Note: the PDK is modified. The flow below ran on ASAP7 with modified .lib files, in which the cells' delays, pin capacitances and power were randomly rescaled. The results are therefore not those of the original ASAP7. The other PDK files (.lef, .gds, wire RC) are unchanged.

File: config.mk
export PLATFORM = asap7
export DESIGN_NAME = dm_arbiter_flat
export DESIGN_NICKNAME = d
export VERILOG_FILES = /design/src/rtl/dm_arbiter_if.sv /design/src/rtl/dm_arbiter.sv /design/src/flat_wrapper.sv
export SDC_FILE = /design/constraint.sdc
export NUM_CORES = 1
export LEC_CHECK = 0
export BC_NLDM_LIB_FILES = /design/modified/asap7sc7p5t_AO_RVT_FF_nldm_211120.lib /design/modified/asap7sc7p5t_INVBUF_RVT_FF_nldm_220122.lib /design/modified/asap7sc7p5t_OA_RVT_FF_nldm_211120.lib /design/modified/asap7sc7p5t_SIMPLE_RVT_FF_nldm_211120.lib /design/modified/asap7sc7p5t_SEQ_RVT_FF_nldm_220123.lib
export BUFFER_PORTS_ARGS = -buffer_cell BUFx2_ASAP7_75t_R
export CORE_MARGIN = 1.2
export CORE_UTILIZATION = 54
export CORNER = BC
export DETAILED_ROUTE_END_ITERATION = 8
export GPL_TIMING_DRIVEN = 0
export HOLD_SLACK_MARGIN = 15.0
export PLACE_DENSITY = 0.95
export SLEW_MARGIN = 20
export SYNTH_ARGS = -nofsm -noshare
export SYNTH_HDL_FRONTEND = slang
export SYNTH_SLANG_ARGS = --single-unit
File: constraint.sdc
# times in ps, capacitances in fF
create_clock -name clk -period 270 [get_ports clk]
set_clock_uncertainty 5 [all_clocks]
set_input_delay 40.5 -clock clk [delete_from_list [all_inputs] [get_ports clk]]
set_output_delay 40.5 -clock clk [all_outputs]
set_load 5 [all_outputs]
File: src/rtl/dm_arbiter_if.sv
// Requester-side and memory-side signals of the data-memory arbiter.
// slave = arbiter view, master = requesters + datamem view.
interface dm_arbiter_if #(
    parameter int unsigned AW = 24,
    parameter int unsigned DW = 16
) ();
    logic          cpu_req;
    logic          cpu_we;
    logic [AW-1:0] cpu_addr;
    logic [DW-1:0] cpu_wdata;
    logic [DW-1:0] cpu_rdata;
    logic          cpu_done;
    logic          cpu_stall;
    logic          dbg_req;
    logic          dbg_we;
    logic [AW-1:0] dbg_addr;
    logic [DW-1:0] dbg_wdata;
    logic [DW-1:0] dbg_rdata;
    logic          dbg_done;
    logic [1:0]    dm_en;
    logic [AW-1:0] dm_addr;
    logic [DW-1:0] dm_wdata;
    logic [DW-1:0] dm_rdata;
    logic [1:0]    owner;

    modport slave (
        input  cpu_req, cpu_we, cpu_addr, cpu_wdata,
        input  dbg_req, dbg_we, dbg_addr, dbg_wdata,
        input  dm_rdata,
        output cpu_rdata, cpu_done, cpu_stall,
        output dbg_rdata, dbg_done,
        output dm_en, dm_addr, dm_wdata, owner
    );

    modport master (
        output cpu_req, cpu_we, cpu_addr, cpu_wdata,
        output dbg_req, dbg_we, dbg_addr, dbg_wdata,
        output dm_rdata,
        input  cpu_rdata, cpu_done, cpu_stall,
        input  dbg_rdata, dbg_done,
        input  dm_en, dm_addr, dm_wdata, owner
    );
endinterface

File: src/rtl/dm_arbiter.sv
// Round-robin arbiter sharing the single-port data memory between the CPU
// load/store path and the debug/loader port, LAT memory cycles per access.
module dm_arbiter #(
    parameter int unsigned AW  = 24,
    parameter int unsigned DW  = 16,
    parameter int unsigned LAT = 1
) (
    input  logic        clk,
    input  logic        clear,
    dm_arbiter_if.slave bus
);
    localparam int unsigned   CW       = 4;
    localparam logic [CW-1:0] CNT_LOAD = CW'(LAT - 1);
    localparam logic [1:0]    EN_IDLE  = 2'b00;
    localparam logic [1:0]    EN_READ  = 2'b01;
    localparam logic [1:0]    EN_WRITE = 2'b10;

    typedef enum logic [1:0] {S_IDLE, S_ACCESS, S_DONE} state_t;
    typedef enum logic [1:0] {OWN_NONE = 2'b00, OWN_CPU = 2'b01, OWN_DBG = 2'b10} owner_t;

    state_t        state_q, state_d;
    owner_t        owner_q, owner_d;
    owner_t        last_q, last_d;
    logic [CW-1:0] cnt_q, cnt_d;
    logic [1:0]    en_q, en_d;
    logic [AW-1:0] addr_q, addr_d;
    logic [DW-1:0] wdata_q, wdata_d;
    logic [DW-1:0] cpu_rdata_q, cpu_rdata_d;
    logic [DW-1:0] dbg_rdata_q, dbg_rdata_d;
    logic          cpu_done_q, cpu_done_d;
    logic          dbg_done_q, dbg_done_d;
    logic          grant_cpu_c;

    // CPU wins when alone or on a tie after a debug access.
    assign grant_cpu_c = bus.cpu_req && (!bus.dbg_req || (last_q == OWN_DBG));

    always_comb begin
        state_d     = state_q;
        owner_d     = owner_q;
        last_d      = last_q;
        cnt_d       = cnt_q;
        en_d        = en_q;
        addr_d      = addr_q;
        wdata_d     = wdata_q;
        cpu_rdata_d = cpu_rdata_q;
        dbg_rdata_d = dbg_rdata_q;
        cpu_done_d  = 1'b0;
        dbg_done_d  = 1'b0;

        unique case (state_q)
            S_IDLE: begin
                if (grant_cpu_c) begin
                    owner_d = OWN_CPU;
                    en_d    = bus.cpu_we ? EN_WRITE : EN_READ;
                    addr_d  = bus.cpu_addr;
                    wdata_d = bus.cpu_wdata;
                end else if (bus.dbg_req) begin
                    owner_d = OWN_DBG;
                    en_d    = bus.dbg_we ? EN_WRITE : EN_READ;
                    addr_d  = bus.dbg_addr;
                    wdata_d = bus.dbg_wdata;
                end
                if (bus.cpu_req || bus.dbg_req) begin
                    state_d = S_ACCESS;
                    cnt_d   = CNT_LOAD;
                end
            end
            S_ACCESS: begin
                if (cnt_q != '0) begin
                    cnt_d = cnt_q - CW'(1);
                end else begin
                    // Last memory cycle: dm_rdata is valid now.
                    if (en_q == EN_READ) begin
                        if (owner_q == OWN_CPU) cpu_rdata_d = bus.dm_rdata;
                        else                    dbg_rdata_d = bus.dm_rdata;
                    end
                    cpu_done_d = (owner_q == OWN_CPU);
                    dbg_done_d = (owner_q == OWN_DBG);
                    last_d     = owner_q;
                    en_d       = EN_IDLE;
                    addr_d     = '0;
                    wdata_d    = '0;
                    state_d    = S_DONE;
                end
            end
            S_DONE: begin
                owner_d = OWN_NONE;
                state_d = S_IDLE;
            end
            default: begin
                state_d = S_IDLE;
            end
        endcase
    end

    always_ff @(posedge clk or negedge clear) begin
        if (!clear) begin
            state_q     <= S_IDLE;
            owner_q     <= OWN_NONE;
            last_q      <= OWN_DBG;
            cnt_q       <= '0;
            en_q        <= EN_IDLE;
            addr_q      <= '0;
            wdata_q     <= '0;
            cpu_rdata_q <= '0;
            dbg_rdata_q <= '0;
            cpu_done_q  <= 1'b0;
            dbg_done_q  <= 1'b0;
        end else begin
            state_q     <= state_d;
            owner_q     <= owner_d;
            last_q      <= last_d;
            cnt_q       <= cnt_d;
            en_q        <= en_d;
            addr_q      <= addr_d;
            wdata_q     <= wdata_d;
            cpu_rdata_q <= cpu_rdata_d;
            dbg_rdata_q <= dbg_rdata_d;
            cpu_done_q  <= cpu_done_d;
            dbg_done_q  <= dbg_done_d;
        end
    end

    assign bus.dm_en     = en_q;
    assign bus.dm_addr   = addr_q;
    assign bus.dm_wdata  = wdata_q;
    assign bus.owner     = owner_q;
    assign bus.cpu_rdata = cpu_rdata_q;
    assign bus.dbg_rdata = dbg_rdata_q;
    assign bus.cpu_done  = cpu_done_q;
    assign bus.dbg_done  = dbg_done_q;
    assign bus.cpu_stall = bus.cpu_req & ~cpu_done_q;
endmodule

File: src/flat_wrapper.sv
// flat-port wrapper written by rule: the top's interface ports become plain ports
module dm_arbiter_flat 
#(
    parameter int unsigned AW  = 24,
    parameter int unsigned DW  = 16,
    parameter int unsigned LAT = 1
)
  (clk, clear, bus_cpu_req, bus_cpu_we, bus_cpu_addr, bus_cpu_wdata, bus_dbg_req, bus_dbg_we, bus_dbg_addr, bus_dbg_wdata, bus_dm_rdata, bus_cpu_rdata, bus_cpu_done, bus_cpu_stall, bus_dbg_rdata, bus_dbg_done, bus_dm_en, bus_dm_addr, bus_dm_wdata, bus_owner);
  dm_arbiter_if #(.AW(AW), .DW(DW)) bus_i ();
  input  logic clk;
  input  logic clear;
  input wire logic [$bits(bus_i.cpu_req)-1:0] bus_cpu_req;
  input wire logic [$bits(bus_i.cpu_we)-1:0] bus_cpu_we;
  input wire logic [$bits(bus_i.cpu_addr)-1:0] bus_cpu_addr;
  input wire logic [$bits(bus_i.cpu_wdata)-1:0] bus_cpu_wdata;
  input wire logic [$bits(bus_i.dbg_req)-1:0] bus_dbg_req;
  input wire logic [$bits(bus_i.dbg_we)-1:0] bus_dbg_we;
  input wire logic [$bits(bus_i.dbg_addr)-1:0] bus_dbg_addr;
  input wire logic [$bits(bus_i.dbg_wdata)-1:0] bus_dbg_wdata;
  input wire logic [$bits(bus_i.dm_rdata)-1:0] bus_dm_rdata;
  output wire logic [$bits(bus_i.cpu_rdata)-1:0] bus_cpu_rdata;
  output wire logic [$bits(bus_i.cpu_done)-1:0] bus_cpu_done;
  output wire logic [$bits(bus_i.cpu_stall)-1:0] bus_cpu_stall;
  output wire logic [$bits(bus_i.dbg_rdata)-1:0] bus_dbg_rdata;
  output wire logic [$bits(bus_i.dbg_done)-1:0] bus_dbg_done;
  output wire logic [$bits(bus_i.dm_en)-1:0] bus_dm_en;
  output wire logic [$bits(bus_i.dm_addr)-1:0] bus_dm_addr;
  output wire logic [$bits(bus_i.dm_wdata)-1:0] bus_dm_wdata;
  output wire logic [$bits(bus_i.owner)-1:0] bus_owner;
  assign bus_i.cpu_req = bus_cpu_req;
  assign bus_i.cpu_we = bus_cpu_we;
  assign bus_i.cpu_addr = bus_cpu_addr;
  assign bus_i.cpu_wdata = bus_cpu_wdata;
  assign bus_i.dbg_req = bus_dbg_req;
  assign bus_i.dbg_we = bus_dbg_we;
  assign bus_i.dbg_addr = bus_dbg_addr;
  assign bus_i.dbg_wdata = bus_dbg_wdata;
  assign bus_i.dm_rdata = bus_dm_rdata;
  assign bus_cpu_rdata = bus_i.cpu_rdata;
  assign bus_cpu_done = bus_i.cpu_done;
  assign bus_cpu_stall = bus_i.cpu_stall;
  assign bus_dbg_rdata = bus_i.dbg_rdata;
  assign bus_dbg_done = bus_i.dbg_done;
  assign bus_dm_en = bus_i.dm_en;
  assign bus_dm_addr = bus_i.dm_addr;
  assign bus_dm_wdata = bus_i.dm_wdata;
  assign bus_owner = bus_i.owner;
  dm_arbiter #(.AW(AW), .DW(DW), .LAT(LAT)) u_core (.clk(clk), .clear(clear), .bus(bus_i));
endmodule
File: asap7_excerpts/config.mk
# Excerpt of asap7/config.mk
# The design's config.mk overrides what is set with ?=.
export DONT_USE_CELLS          = *x1p*_ASAP7* *xp*_ASAP7*
export DONT_USE_CELLS          += SDF* ICG*
export PLACE_DENSITY ?= 0.60
export MIN_ROUTING_LAYER       ?= M2
export MIN_CLK_ROUTING_LAYER   ?= M4
export MAX_ROUTING_LAYER       ?= M7
File: asap7_excerpts/tech.lef
# Excerpt of asap7/lef/asap7_tech_1x_201209.lef
LAYER M2
  TYPE ROUTING ;
  DIRECTION HORIZONTAL ;
  WIDTH 0.018 ;
  PITCH 0.045 0.036 ;
END M2
LAYER M3
  TYPE ROUTING ;
  DIRECTION VERTICAL ;
  PITCH 0.036 ;
  WIDTH 0.018 ;
END M3
LAYER M4
  TYPE ROUTING ;
  DIRECTION HORIZONTAL ;
  PITCH 0.048 ;
  WIDTH 0.024 ;
END M4
LAYER M5
  TYPE ROUTING ;
  DIRECTION VERTICAL ;
  PITCH 0.048 ;
  WIDTH 0.024 ;
END M5
LAYER M6
  TYPE ROUTING ;
  DIRECTION HORIZONTAL ;
  PITCH 0.064 ;
  WIDTH 0.032 ;
END M6
LAYER M7
  TYPE ROUTING ;
  DIRECTION VERTICAL ;
  PITCH 0.064 ;
  WIDTH 0.032 ;
  TYPE ROUTING ;
  DIRECTION VERTICAL ;
END M7
# Excerpt of asap7/lef/asap7sc7p5t_28_R_1x_220121a.lef
SITE asap7sc7p5t
  CLASS CORE ;
  SIZE 0.054 BY 0.270 ;
END asap7sc7p5t
File: asap7_excerpts/setRC.tcl
# Excerpt of asap7/setRC.tcl
# kohm/um and fF/um, for estimates until the routed wires are extracted.
set_layer_rc -layer M2 -resistance 4.62311E-02 -capacitance 1.84542E-01
set_layer_rc -layer M3 -resistance 3.63251E-02 -capacitance 1.53955E-01
set_layer_rc -layer M4 -resistance 2.03083E-02 -capacitance 1.89434E-01
set_layer_rc -layer M5 -resistance 1.93005E-02 -capacitance 1.71593E-01
set_layer_rc -layer M6 -resistance 1.18619E-02 -capacitance 1.76146E-01
set_layer_rc -layer M7 -resistance 1.25311E-02 -capacitance 1.47030E-01
set_wire_rc -signal -resistance 3.23151E-02 -capacitance 1.73323E-01
set_wire_rc -clock -resistance 5.13971E-02 -capacitance 1.44549E-01
File: asap7_excerpts/modified/cells.lib
/* modified .lib: these are not the original PDK's values */
/* An excerpt, not the whole library; the values are the modified ones that the flow read. It holds,
   for a selection of cell families, the type with the most instances after synthesis. Some cells of
   the worst setup path after synthesis are included. Some of that path's arcs have their delay
   table, with only the index points near the path's slews and loads. Further tables are examples,
   with their first few index points only. Units and nominal conditions, the same in each file, are
   given once. Other cells, attributes and tables are omitted. */
/* /design/modified/asap7sc7p5t_AO_RVT_FF_nldm_211120.lib (modified) */
library (asap7sc7p5t_AO_RVT_FF_nldm_211120) {
  delay_model : table_lookup;
  capacitive_load_unit (1,ff);
  leakage_power_unit : "1pW";
  time_unit : "1ps";
  voltage_unit : "1V";
  input_threshold_pct_fall : 50;
  input_threshold_pct_rise : 50;
  nom_voltage : 0.77;
  output_threshold_pct_fall : 50;
  output_threshold_pct_rise : 50;
  slew_lower_threshold_pct_fall : 10;
  slew_lower_threshold_pct_rise : 10;
  slew_upper_threshold_pct_fall : 90;
  slew_upper_threshold_pct_rise : 90;
  lu_table_template (delay_template_7x7_x1) {
    variable_1 : input_net_transition;
    variable_2 : total_output_net_capacitance;
  }
  power_lut_template (power_template_7x7_x1) {
    variable_1 : input_transition_time;
    variable_2 : total_output_net_capacitance;
  }
  cell (AO21x1_ASAP7_75t_R) {
    area : 0.08748;
    pin (Y) {
      direction : output;
      function : "(A1 * A2) + (B)";
      timing () {
        related_pin : "A2";
        timing_sense : positive_unate;
        timing_type : combinational;
        cell_rise (delay_template_7x7_x1) {
          index_1 ("5, 10, 20");
          index_2 ("0.72, 1.44");
          values ( \
            "8.54944, 10.116", \
            "9.50337, 11.0678", \
            "11.0009, 12.6036" \
          );
        }
      }
    }
    pin (A1) {
      direction : input;
      capacitance : 0.663409;
    }
    pin (A2) {
      direction : input;
      capacitance : 0.678565;
    }
    pin (B) {
      direction : input;
      capacitance : 0.678875;
    }
  }
  cell (AO221x2_ASAP7_75t_R) {
    area : 0.16038;
    leakage_power () {
      value : 179.82;
    }
    pin (Y) {
      direction : output;
      function : "(A1 * A2) + (B1 * B2) + (C)";
      internal_power () {
        related_pin : "C";
        when : "(!A1 * !A2 * !B1 * !B2)";
        rise_power (power_template_7x7_x1) {
          index_1 ("5, 10, 20");
          index_2 ("1.44, 2.88, 5.76");
          values ( \
            "0.227207, 0.235881, 0.246705", \
            "0.222585, 0.23045, 0.241344", \
            "0.217336, 0.223658, 0.228625" \
          );
        }
      }
    }
    pin (A1) {
      direction : input;
      capacitance : 0.56062;
    }
    pin (A2) {
      direction : input;
      capacitance : 0.523689;
    }
    pin (B1) {
      direction : input;
      capacitance : 0.610573;
    }
    pin (B2) {
      direction : input;
      capacitance : 0.57473;
    }
    pin (C) {
      direction : input;
      capacitance : 0.571378;
    }
  }
}
/* /design/modified/asap7sc7p5t_INVBUF_RVT_FF_nldm_220122.lib (modified) */
library (asap7sc7p5t_INVBUF_RVT_FF_nldm_211120) {
  lu_table_template (delay_template_7x7_x1) {
    variable_1 : input_net_transition;
    variable_2 : total_output_net_capacitance;
  }
  cell (BUFx2_ASAP7_75t_R) {
    area : 0.0729;
    leakage_power () {
      value : 64.3642;
    }
    pin (Y) {
      direction : output;
      function : "A";
    }
    pin (A) {
      direction : input;
      capacitance : 0.790548;
    }
  }
  cell (BUFx6f_ASAP7_75t_R) {
    area : 0.1458;
    pin (Y) {
      direction : output;
      function : "A";
      timing () {
        related_pin : "A";
        timing_sense : positive_unate;
        timing_type : combinational;
        cell_rise (delay_template_7x7_x1) {
          index_1 ("10, 20, 40");
          index_2 ("2.88, 5.76, 11.52, 23.04");
          values ( \
            "11.2246, 12.7119, 15.2744, 20.0203", \
            "13.4556, 14.9601, 17.5337, 22.3084", \
            "16.512, 18.0587, 20.6968, 25.4698" \
          );
        }
      }
    }
    pin (A) {
      direction : input;
      capacitance : 1.82643;
    }
  }
  cell (INVx1_ASAP7_75t_R) {
    area : 0.04374;
    leakage_power () {
      value : 35.5517;
    }
    pin (Y) {
      direction : output;
      function : "!A";
      timing () {
        related_pin : "A";
        timing_sense : negative_unate;
        timing_type : combinational;
        cell_rise (delay_template_7x7_x1) {
          index_1 ("20, 40, 80");
          index_2 ("2.88, 5.76, 11.52");
          values ( \
            "11.5735, 17.0481, 27.8724", \
            "15.4373, 22.0382, 33.0341", \
            "20.7799, 29.6664, 42.9793" \
          );
        }
      }
    }
    pin (A) {
      direction : input;
      capacitance : 0.799948;
    }
  }
}
/* /design/modified/asap7sc7p5t_OA_RVT_FF_nldm_211120.lib (modified) */
library (asap7sc7p5t_OA_RVT_FF_nldm_211120) {
  lu_table_template (delay_template_7x7_x1) {
    variable_1 : input_net_transition;
    variable_2 : total_output_net_capacitance;
  }
  cell (OA21x2_ASAP7_75t_R) {
    area : 0.10206;
    leakage_power () {
      value : 164.566;
    }
    pin (Y) {
      direction : output;
      function : "(A1 * B) + (A2 * B)";
      timing () {
        related_pin : "A1";
        timing_sense : positive_unate;
        timing_type : combinational;
        cell_rise (delay_template_7x7_x1) {
          index_1 ("5, 10, 20");
          index_2 ("1.44, 2.88");
          values ( \
            "9.15246, 10.6333", \
            "10.0077, 11.4889", \
            "11.6473, 13.1133" \
          );
        }
      }
    }
    pin (A1) {
      direction : input;
      capacitance : 0.772946;
    }
    pin (A2) {
      direction : input;
      capacitance : 0.810612;
    }
    pin (B) {
      direction : input;
      capacitance : 0.795401;
    }
  }
}
/* /design/modified/asap7sc7p5t_SIMPLE_RVT_FF_nldm_211120.lib (modified) */
library (asap7sc7p5t_SIMPLE_RVT_FF_nldm_250407) {
  lu_table_template (delay_template_7x7) {
    variable_1 : input_net_transition;
    variable_2 : total_output_net_capacitance;
  }
  power_lut_template (power_template_7x7) {
    variable_1 : input_transition_time;
    variable_2 : total_output_net_capacitance;
  }
  cell (AND3x1_ASAP7_75t_R) {
    area : 0.08748;
    cell_leakage_power : 56.7444;
    leakage_power () {
      value : 56.7444;
    }
    pin (Y) {
      direction : output;
      function : "(A * B * C)";
      timing () {
        related_pin : "A";
        timing_sense : positive_unate;
        timing_type : combinational;
        cell_rise (delay_template_7x7) {
          index_1 ("5, 10");
          index_2 ("0.72, 1.44");
          values ( \
            "11.0637, 12.8619", \
            "11.9458, 13.7339" \
          );
        }
      }
    }
    pin (A) {
      direction : input;
      capacitance : 0.829719;
    }
    pin (B) {
      direction : input;
      capacitance : 0.777808;
    }
    pin (C) {
      direction : input;
      capacitance : 0.81968;
    }
  }
  cell (NAND2x1_ASAP7_75t_R) {
    area : 0.08748;
    cell_leakage_power : 59.8787;
    leakage_power () {
      value : 59.8787;
    }
    pin (Y) {
      direction : output;
      function : "(!A) + (!B)";
      timing () {
        related_pin : "B";
        timing_sense : negative_unate;
        timing_type : combinational;
        cell_fall (delay_template_7x7) {
          index_1 ("10, 20, 40, 80");
          index_2 ("5.76, 11.52");
          values ( \
            "14.5468, 24.5483", \
            "17.1788, 27.1847", \
            "21.817, 32.5047", \
            "27.725, 41.6472" \
          );
        }
      }
    }
    pin (A) {
      direction : input;
      capacitance : 1.12214;
    }
    pin (B) {
      direction : input;
      capacitance : 1.12377;
    }
  }
  cell (NOR2x1_ASAP7_75t_R) {
    area : 0.08748;
    cell_leakage_power : 36.6983;
    leakage_power () {
      value : 36.6983;
    }
    pin (Y) {
      direction : output;
      function : "(!A * !B)";
      timing () {
        related_pin : "A";
        timing_sense : negative_unate;
        timing_type : combinational;
        cell_rise (delay_template_7x7) {
          index_1 ("5, 10");
          index_2 ("0.72, 1.44");
          values ( \
            "6.10934, 7.81028", \
            "7.20671, 8.96194" \
          );
        }
      }
      internal_power () {
        related_pin : "B";
        rise_power (power_template_7x7) {
          index_1 ("5, 10");
          index_2 ("0.72, 1.44, 2.88");
          values ( \
            "0.740127, 0.757231, 0.770988", \
            "0.72111, 0.735294, 0.753988" \
          );
        }
      }
    }
    pin (A) {
      direction : input;
      capacitance : 1.07855;
    }
    pin (B) {
      direction : input;
      capacitance : 1.09315;
    }
  }
  cell (OR2x2_ASAP7_75t_R) {
    area : 0.08748;
    cell_leakage_power : 122.819;
    leakage_power () {
      value : 122.819;
    }
    pin (Y) {
      direction : output;
      function : "(A) + (B)";
      timing () {
        related_pin : "A";
        timing_sense : positive_unate;
        timing_type : combinational;
        cell_rise (delay_template_7x7) {
          index_1 ("5, 10");
          index_2 ("1.44, 2.88, 5.76");
          values ( \
            "11.2841, 13.1448, 16.425", \
            "12.5171, 14.3729, 17.6592" \
          );
        }
      }
    }
    pin (A) {
      direction : input;
      capacitance : 0.614307;
    }
    pin (B) {
      direction : input;
      capacitance : 0.612085;
    }
  }
  cell (TIEHIx1_ASAP7_75t_R) {
    area : 0.04374;
    cell_leakage_power : 0.821604;
    leakage_power () {
      value : 0.821604;
    }
    pin (H) {
      direction : output;
      function : "1";
    }
  }
}
/* /design/modified/asap7sc7p5t_SEQ_RVT_FF_nldm_220123.lib (modified) */
library (asap7sc7p5t_SEQ_RVT_FF_nldm_220123) {
  lu_table_template (delay_template_7x7) {
    variable_1 : input_net_transition;
    variable_2 : total_output_net_capacitance;
  }
  power_lut_template (passive_power_template_7x1) {
    variable_1 : input_transition_time;
  }
  cell (DFFASRHQNx1_ASAP7_75t_R) {
    area : 0.37908;
    leakage_power () {
      value : 150.63;
    }
    pin (QN) {
      direction : output;
      function : "IQN";
      timing () {
        related_pin : "CLK";
        timing_sense : non_unate;
        timing_type : rising_edge;
        cell_fall (delay_template_7x7) {
          index_1 ("5, 10, 20");
          index_2 ("2.88, 5.76");
          values ( \
            "39.7431, 47.9314", \
            "41.0503, 49.2362", \
            "43.4342, 51.6205" \
          );
        }
      }
    }
    pin (CLK) {
      direction : input;
      capacitance : 0.588688;
      internal_power () {
        when : "(!D * !RESETN * !SETN * !QN)";
        rise_power (passive_power_template_7x1) {
          index_1 ("5, 10, 20");
          values ( \
            "0.404745, 0.398889, 0.393216" \
          );
        }
      }
    }
    pin (D) {
      direction : input;
      capacitance : 0.729412;
    }
    pin (RESETN) {
      direction : input;
      capacitance : 0.939404;
    }
    pin (SETN) {
      direction : input;
      capacitance : 1.36242;
    }
    ff (IQN,IQNN) {
      clear : "!SETN";
      clocked_on : "CLK";
      next_state : "!D";
      preset : "!RESETN";
    }
  }
}
(results with the modified .lib)
Cells and area after synthesis, for the excerpt's cell types
{"cell": "INVx1", "n": 87, "area_um2": 3.805}
{"cell": "DFFASRHQNx1", "n": 86, "area_um2": 32.601}
{"cell": "NOR2x1", "n": 46, "area_um2": 4.024}
{"cell": "AO221x2", "n": 39, "area_um2": 6.255}
{"cell": "AO21x1", "n": 33, "area_um2": 2.887}
{"cell": "AND3x1", "n": 20, "area_um2": 1.750}
{"cell": "BUFx2", "n": 11, "area_um2": 0.802}
{"cell": "BUFx6f", "n": 7, "area_um2": 1.021}
{"cell": "OA21x2", "n": 7, "area_um2": 0.714}
{"cell": "NAND2x1", "n": 5, "area_um2": 0.437}
{"cell": "OR2x2", "n": 4, "area_um2": 0.350}
{"cell": "TIEHIx1", "n": 1, "area_um2": 0.044}
{"cell": "types not in the excerpt (14)", "n": 43, "area_um2": 5.132}
{"cell": "total", "n": 389, "area_um2": 59.822}

Cell delays on the worst setup path before layout
No wires, ideal clock.
{"block": "synth_path_start", "kind": "reg-to-reg", "launch_clock_arrival_ps": 0.0}
{"cell": "DFFASRHQNx1", "arc": "CLK -> QN", "edge_in_out": "rise -> fall", "input_transition_ps": 0.0, "fanout": 4, "output_load_fF": 3.73, "arc_delay_ps": 40.9, "out_arrival_ps": 40.9}
{"cell": "INVx1", "arc": "A -> Y", "edge_in_out": "fall -> rise", "input_transition_ps": 26.2, "fanout": 3, "output_load_fF": 6.85, "arc_delay_ps": 20.7, "out_arrival_ps": 61.5}
{"cell": "NAND2x1", "arc": "B -> Y", "edge_in_out": "rise -> fall", "input_transition_ps": 32.1, "fanout": 8, "output_load_fF": 6.46, "arc_delay_ps": 21.2, "out_arrival_ps": 82.8}
{"cell": "NAND2x1", "arc": "A -> Y", "edge_in_out": "fall -> rise", "input_transition_ps": 30.6, "fanout": 7, "output_load_fF": 5.90, "arc_delay_ps": 26.3, "out_arrival_ps": 109.0}
{"cell": "BUFx6f", "arc": "A -> Y", "edge_in_out": "rise -> rise", "input_transition_ps": 37.1, "fanout": 10, "output_load_fF": 6.79, "arc_delay_ps": 18.1, "out_arrival_ps": 127.1}
{"cell": "AO21x1", "arc": "A2 -> Y", "edge_in_out": "rise -> rise", "input_transition_ps": 9.7, "fanout": 1, "output_load_fF": 0.73, "arc_delay_ps": 9.5, "out_arrival_ps": 136.6}
{"block": "synth_path_end", "arrival_ps": 136.6, "t_required_ps": 252.6, "slack_ps": 116.0}

(results with the modified .lib)
==> impl_metrics.env <==
export IMPL_status="completed"
export IMPL_maxSlewHeadroom_pct=83.4
export IMPL_cts_htree_levels=3
export IMPL_r2r_slack_ps=89
export IMPL_hold_path_depth=4
export IMPL_groute_usage_overall_pct=13.7
export IMPL_pin_count=181
export IMPL_ir_drop_mv=16.2
export IMPL_dp_hpwl_mm=1.18
export IMPL_syn_cell_area_um2=59.8
export IMPL_drc=0
export IMPL_cp_max_fo=10
export IMPL_postSynthAreaPerCell_um2=0.154
export IMPL_grt_max_degree=29
export IMPL_cts_setup_buffers=0
export IMPL_via_count=6200
export IMPL_ys_seq_area_share_pct=54.5
export IMPL_synth_most_common_cell="INVx1"
export IMPL_holdBufCountCts=152
export IMPL_cts_tree="built"
export IMPL_multi_input_area_um2=21.2
export IMPL_cts_buffer_depth=2
export IMPL_placed_area_um2=79.7
export IMPL_worstRegToRegCells=7
export IMPL_hp_start="bus_dm_rdata[0]"
export IMPL_async_reset_ff_share_pct=100
export IMPL_drive_gt1_share_pct=55.4
export IMPL_fin_area_um2=96.0
export IMPL_nNetsFinal=972
export IMPL_synthTopCellsByArea="DFFASRHQNx1, AO221x2, NOR2x1"
export IMPL_synth_flop_cell="DFFASRHQNx1"
export IMPL_initial_core_util_pct=55.7
export IMPL_areaGrowthSynthToFinish_pct=60.4
export IMPL_finalSetupTns_ps=0
export IMPL_hold_viol=0
export IMPL_clock_sinks=86
export IMPL_grt_pass1_wl_mm=2.90
export IMPL_p_leak_nw=39.4
export IMPL_cts_resized=0
export IMPL_hold_class="in2reg"
export IMPL_required_ps=299
export IMPL_synth_cell_types=26
export IMPL_cts_reportedPaths_clkPinSlew_ps=31
export IMPL_finalSetupViolCount=0
export IMPL_num_rows=38
export IMPL_reg2reg_to="u_core.bus.dm_wdata[9]"
export IMPL_startpoint_type="flop"
export IMPL_die_y_um=12.9
export IMPL_crit_arrival_ps=210
export IMPL_routedWlPerCell_um=2.23
export IMPL_numCtsBuffers=9
export IMPL_max_cap_viol_count=0
export IMPL_n_antenna_cell=0
export IMPL_overflow=0
export IMPL_post_place_cells=733
export IMPL_gp_congestion=0.613
export IMPL_seqCellArea_um2=32.6
export IMPL_die_area_um2=167
export IMPL_stdcell_count=950
export IMPL_route_antenna_remaining_nets=0
export IMPL_startpoint="u_core.state_q[0]"
export IMPL_slew_viol_final=0
export IMPL_tightest_slew_ps=53.0
export IMPL_whs_endpoint="u_core.bus.cpu_rdata[0]"
export IMPL_synth_commonest_cells="INVx1, DFFASRHQNx1, NOR2x1"
export IMPL_clock_latency_ps=47
export IMPL_io_buffers=180
export IMPL_cts_root_buffer="BUFx2"
export IMPL_path_class="reg2reg"
export IMPL_whs_ps=17.2
export IMPL_yosysWarnings=1
export IMPL_synthCells=389
export IMPL_powerDensity_nw_per_um2=32200
export IMPL_core_um2=107
export IMPL_end_kind="flop"
export IMPL_vias_per_cell=6.53
export IMPL_postRouteWirelength_mm=2.11
export IMPL_min_period_ps=181
export IMPL_drt_pass1_iter_count=4
export IMPL_rsz0062_at_grt="no"
export IMPL_reg2reg_from="u_core.state_q[0]"
export IMPL_fin_crit_sh_pct=67.1
export IMPL_ys_ff_latch=86
export IMPL_yosys_area_top_type="DFFASRHQNx1"
export IMPL_max_freq_mhz=5520
export IMPL_nFillCells=345
export IMPL_final_util_pct=89.3
export IMPL_yosysTopAreaCellShare_pct=54.5
export IMPL_die_x_um=12.9
export IMPL_grt_pass1_vias=5700
export IMPL_drtIter0Drc=184
metal layers:
metal | global-route usage (%) | vias to the layer above | wire length [um]
M6 | 0 | 0 | 0
M7 | 0 | - | 0
M4 | 4.10 | 147 | 295
M5 | 5.80 | 0 | 155
M1 | - | 2160 | -
M3 | 30.4 | 715 | 1110
M2 | 26.8 | 3178 | 555
cell usage in the layout (no fill, tap or decap), types with 2 or more instances in the layout:
cell,count
OA21x2,7
AND4x2,3
BUFx6f,10
NAND2x1,5
NOR2x1,46
OR2x2,4
AOI21x1,16
OR3x1,2
AO221x2,39
AO21x1,33
BUFx8,2
AO22x1,2
BUFx2,402
DFFASRHQNx1,86
BUFx12f,2
AND2x2,5
INVx1,87
AND3x1,20
BUFx3,4
OAI21x1,3
OA211x2,2
TIEHIx1,86
worst max-delay path, cell delays in order (launching register included):
cell,delay (ps)
DFFASRHQNx1,53
OA211x2,22
BUFx6f,13
AO31x2,18
BUFx6f,19
NOR2x1,9
AO221x2,13
BUFx2,12
metrics by stage:
| step | setup slack [ps] | power (mW) |
|---|---|---|
| floorplan | 116 | 2.19 |
| global placement | 74.7 | 2.51 |
| detailed placement | 107 | 2.54 |
| CTS | 93.7 | 2.99 |
| global route | 86.8 | 3.16 |
| finish | 88.9 | 3.09 |
layout make-up:
| cell class | instances | area share, % |
|---|---|---|
| Buffer | 22 | 2.26 |
| Clock buffer | 14 | 1.50 |
| Clock inverter | 1 | 0.0911 |
| Inverter | 87 | 3.96 |
| Multi-Input combinational cell | 193 | 22.1 |
| Sequential cell | 86 | 34.0 |
| Tap cell | 76 | 2.31 |
| Tie cell | 86 | 3.92 |
| Timing Repair Buffer | 385 | 29.9 |
state kept, by name, summed over array words and instances, names as in the netlist:
signal,cells
u_core.bus.dbg_done,1
u_core.bus.owner,2
u_core.state_q,2
u_core.last_q,2
u_core.bus.cpu_done,1
u_core.cnt_q,4
u_core.bus.dm_en,2
u_core.bus.dm_wdata,16
u_core.bus.cpu_rdata,16
u_core.bus.dbg_rdata,16
u_core.bus.dm_addr,24
worst max path at each step:
stage,to,slack (ps),cells past startpoint
detailed placement,u_core.bus.cpu_rdata[11],107,5
CTS,bus_owner[0],94,2
global placement,u_core.last_q[1],75,1
global route,u_core.bus.dm_wdata[9],87,7
finish,u_core.bus.dm_wdata[9],89,7
floorplan,u_core.bus.dbg_rdata[10],116,5
kinds of logic after synthesis:
family,Yosys count,share of synthesized area [%]
AO/OA/AOI/OAI,105,21.9
buffers and inverters,109,9.99
AND/OR/NAND/NOR,88,13.5
other,1,0.0731
flip-flops,86,54.5
where the power goes:
group / leakage (nW) / switching, mW / internal (mW) / total (mW)
Sequential: 7.50 / 0.164 / 0.865 / 1.03
Combinational: 31.1 / 0.987 / 0.780 / 1.77
Clock: 0.876 / 0.191 / 0.106 / 0.297
No activity file was read; power rests on OpenSTA's default activity.
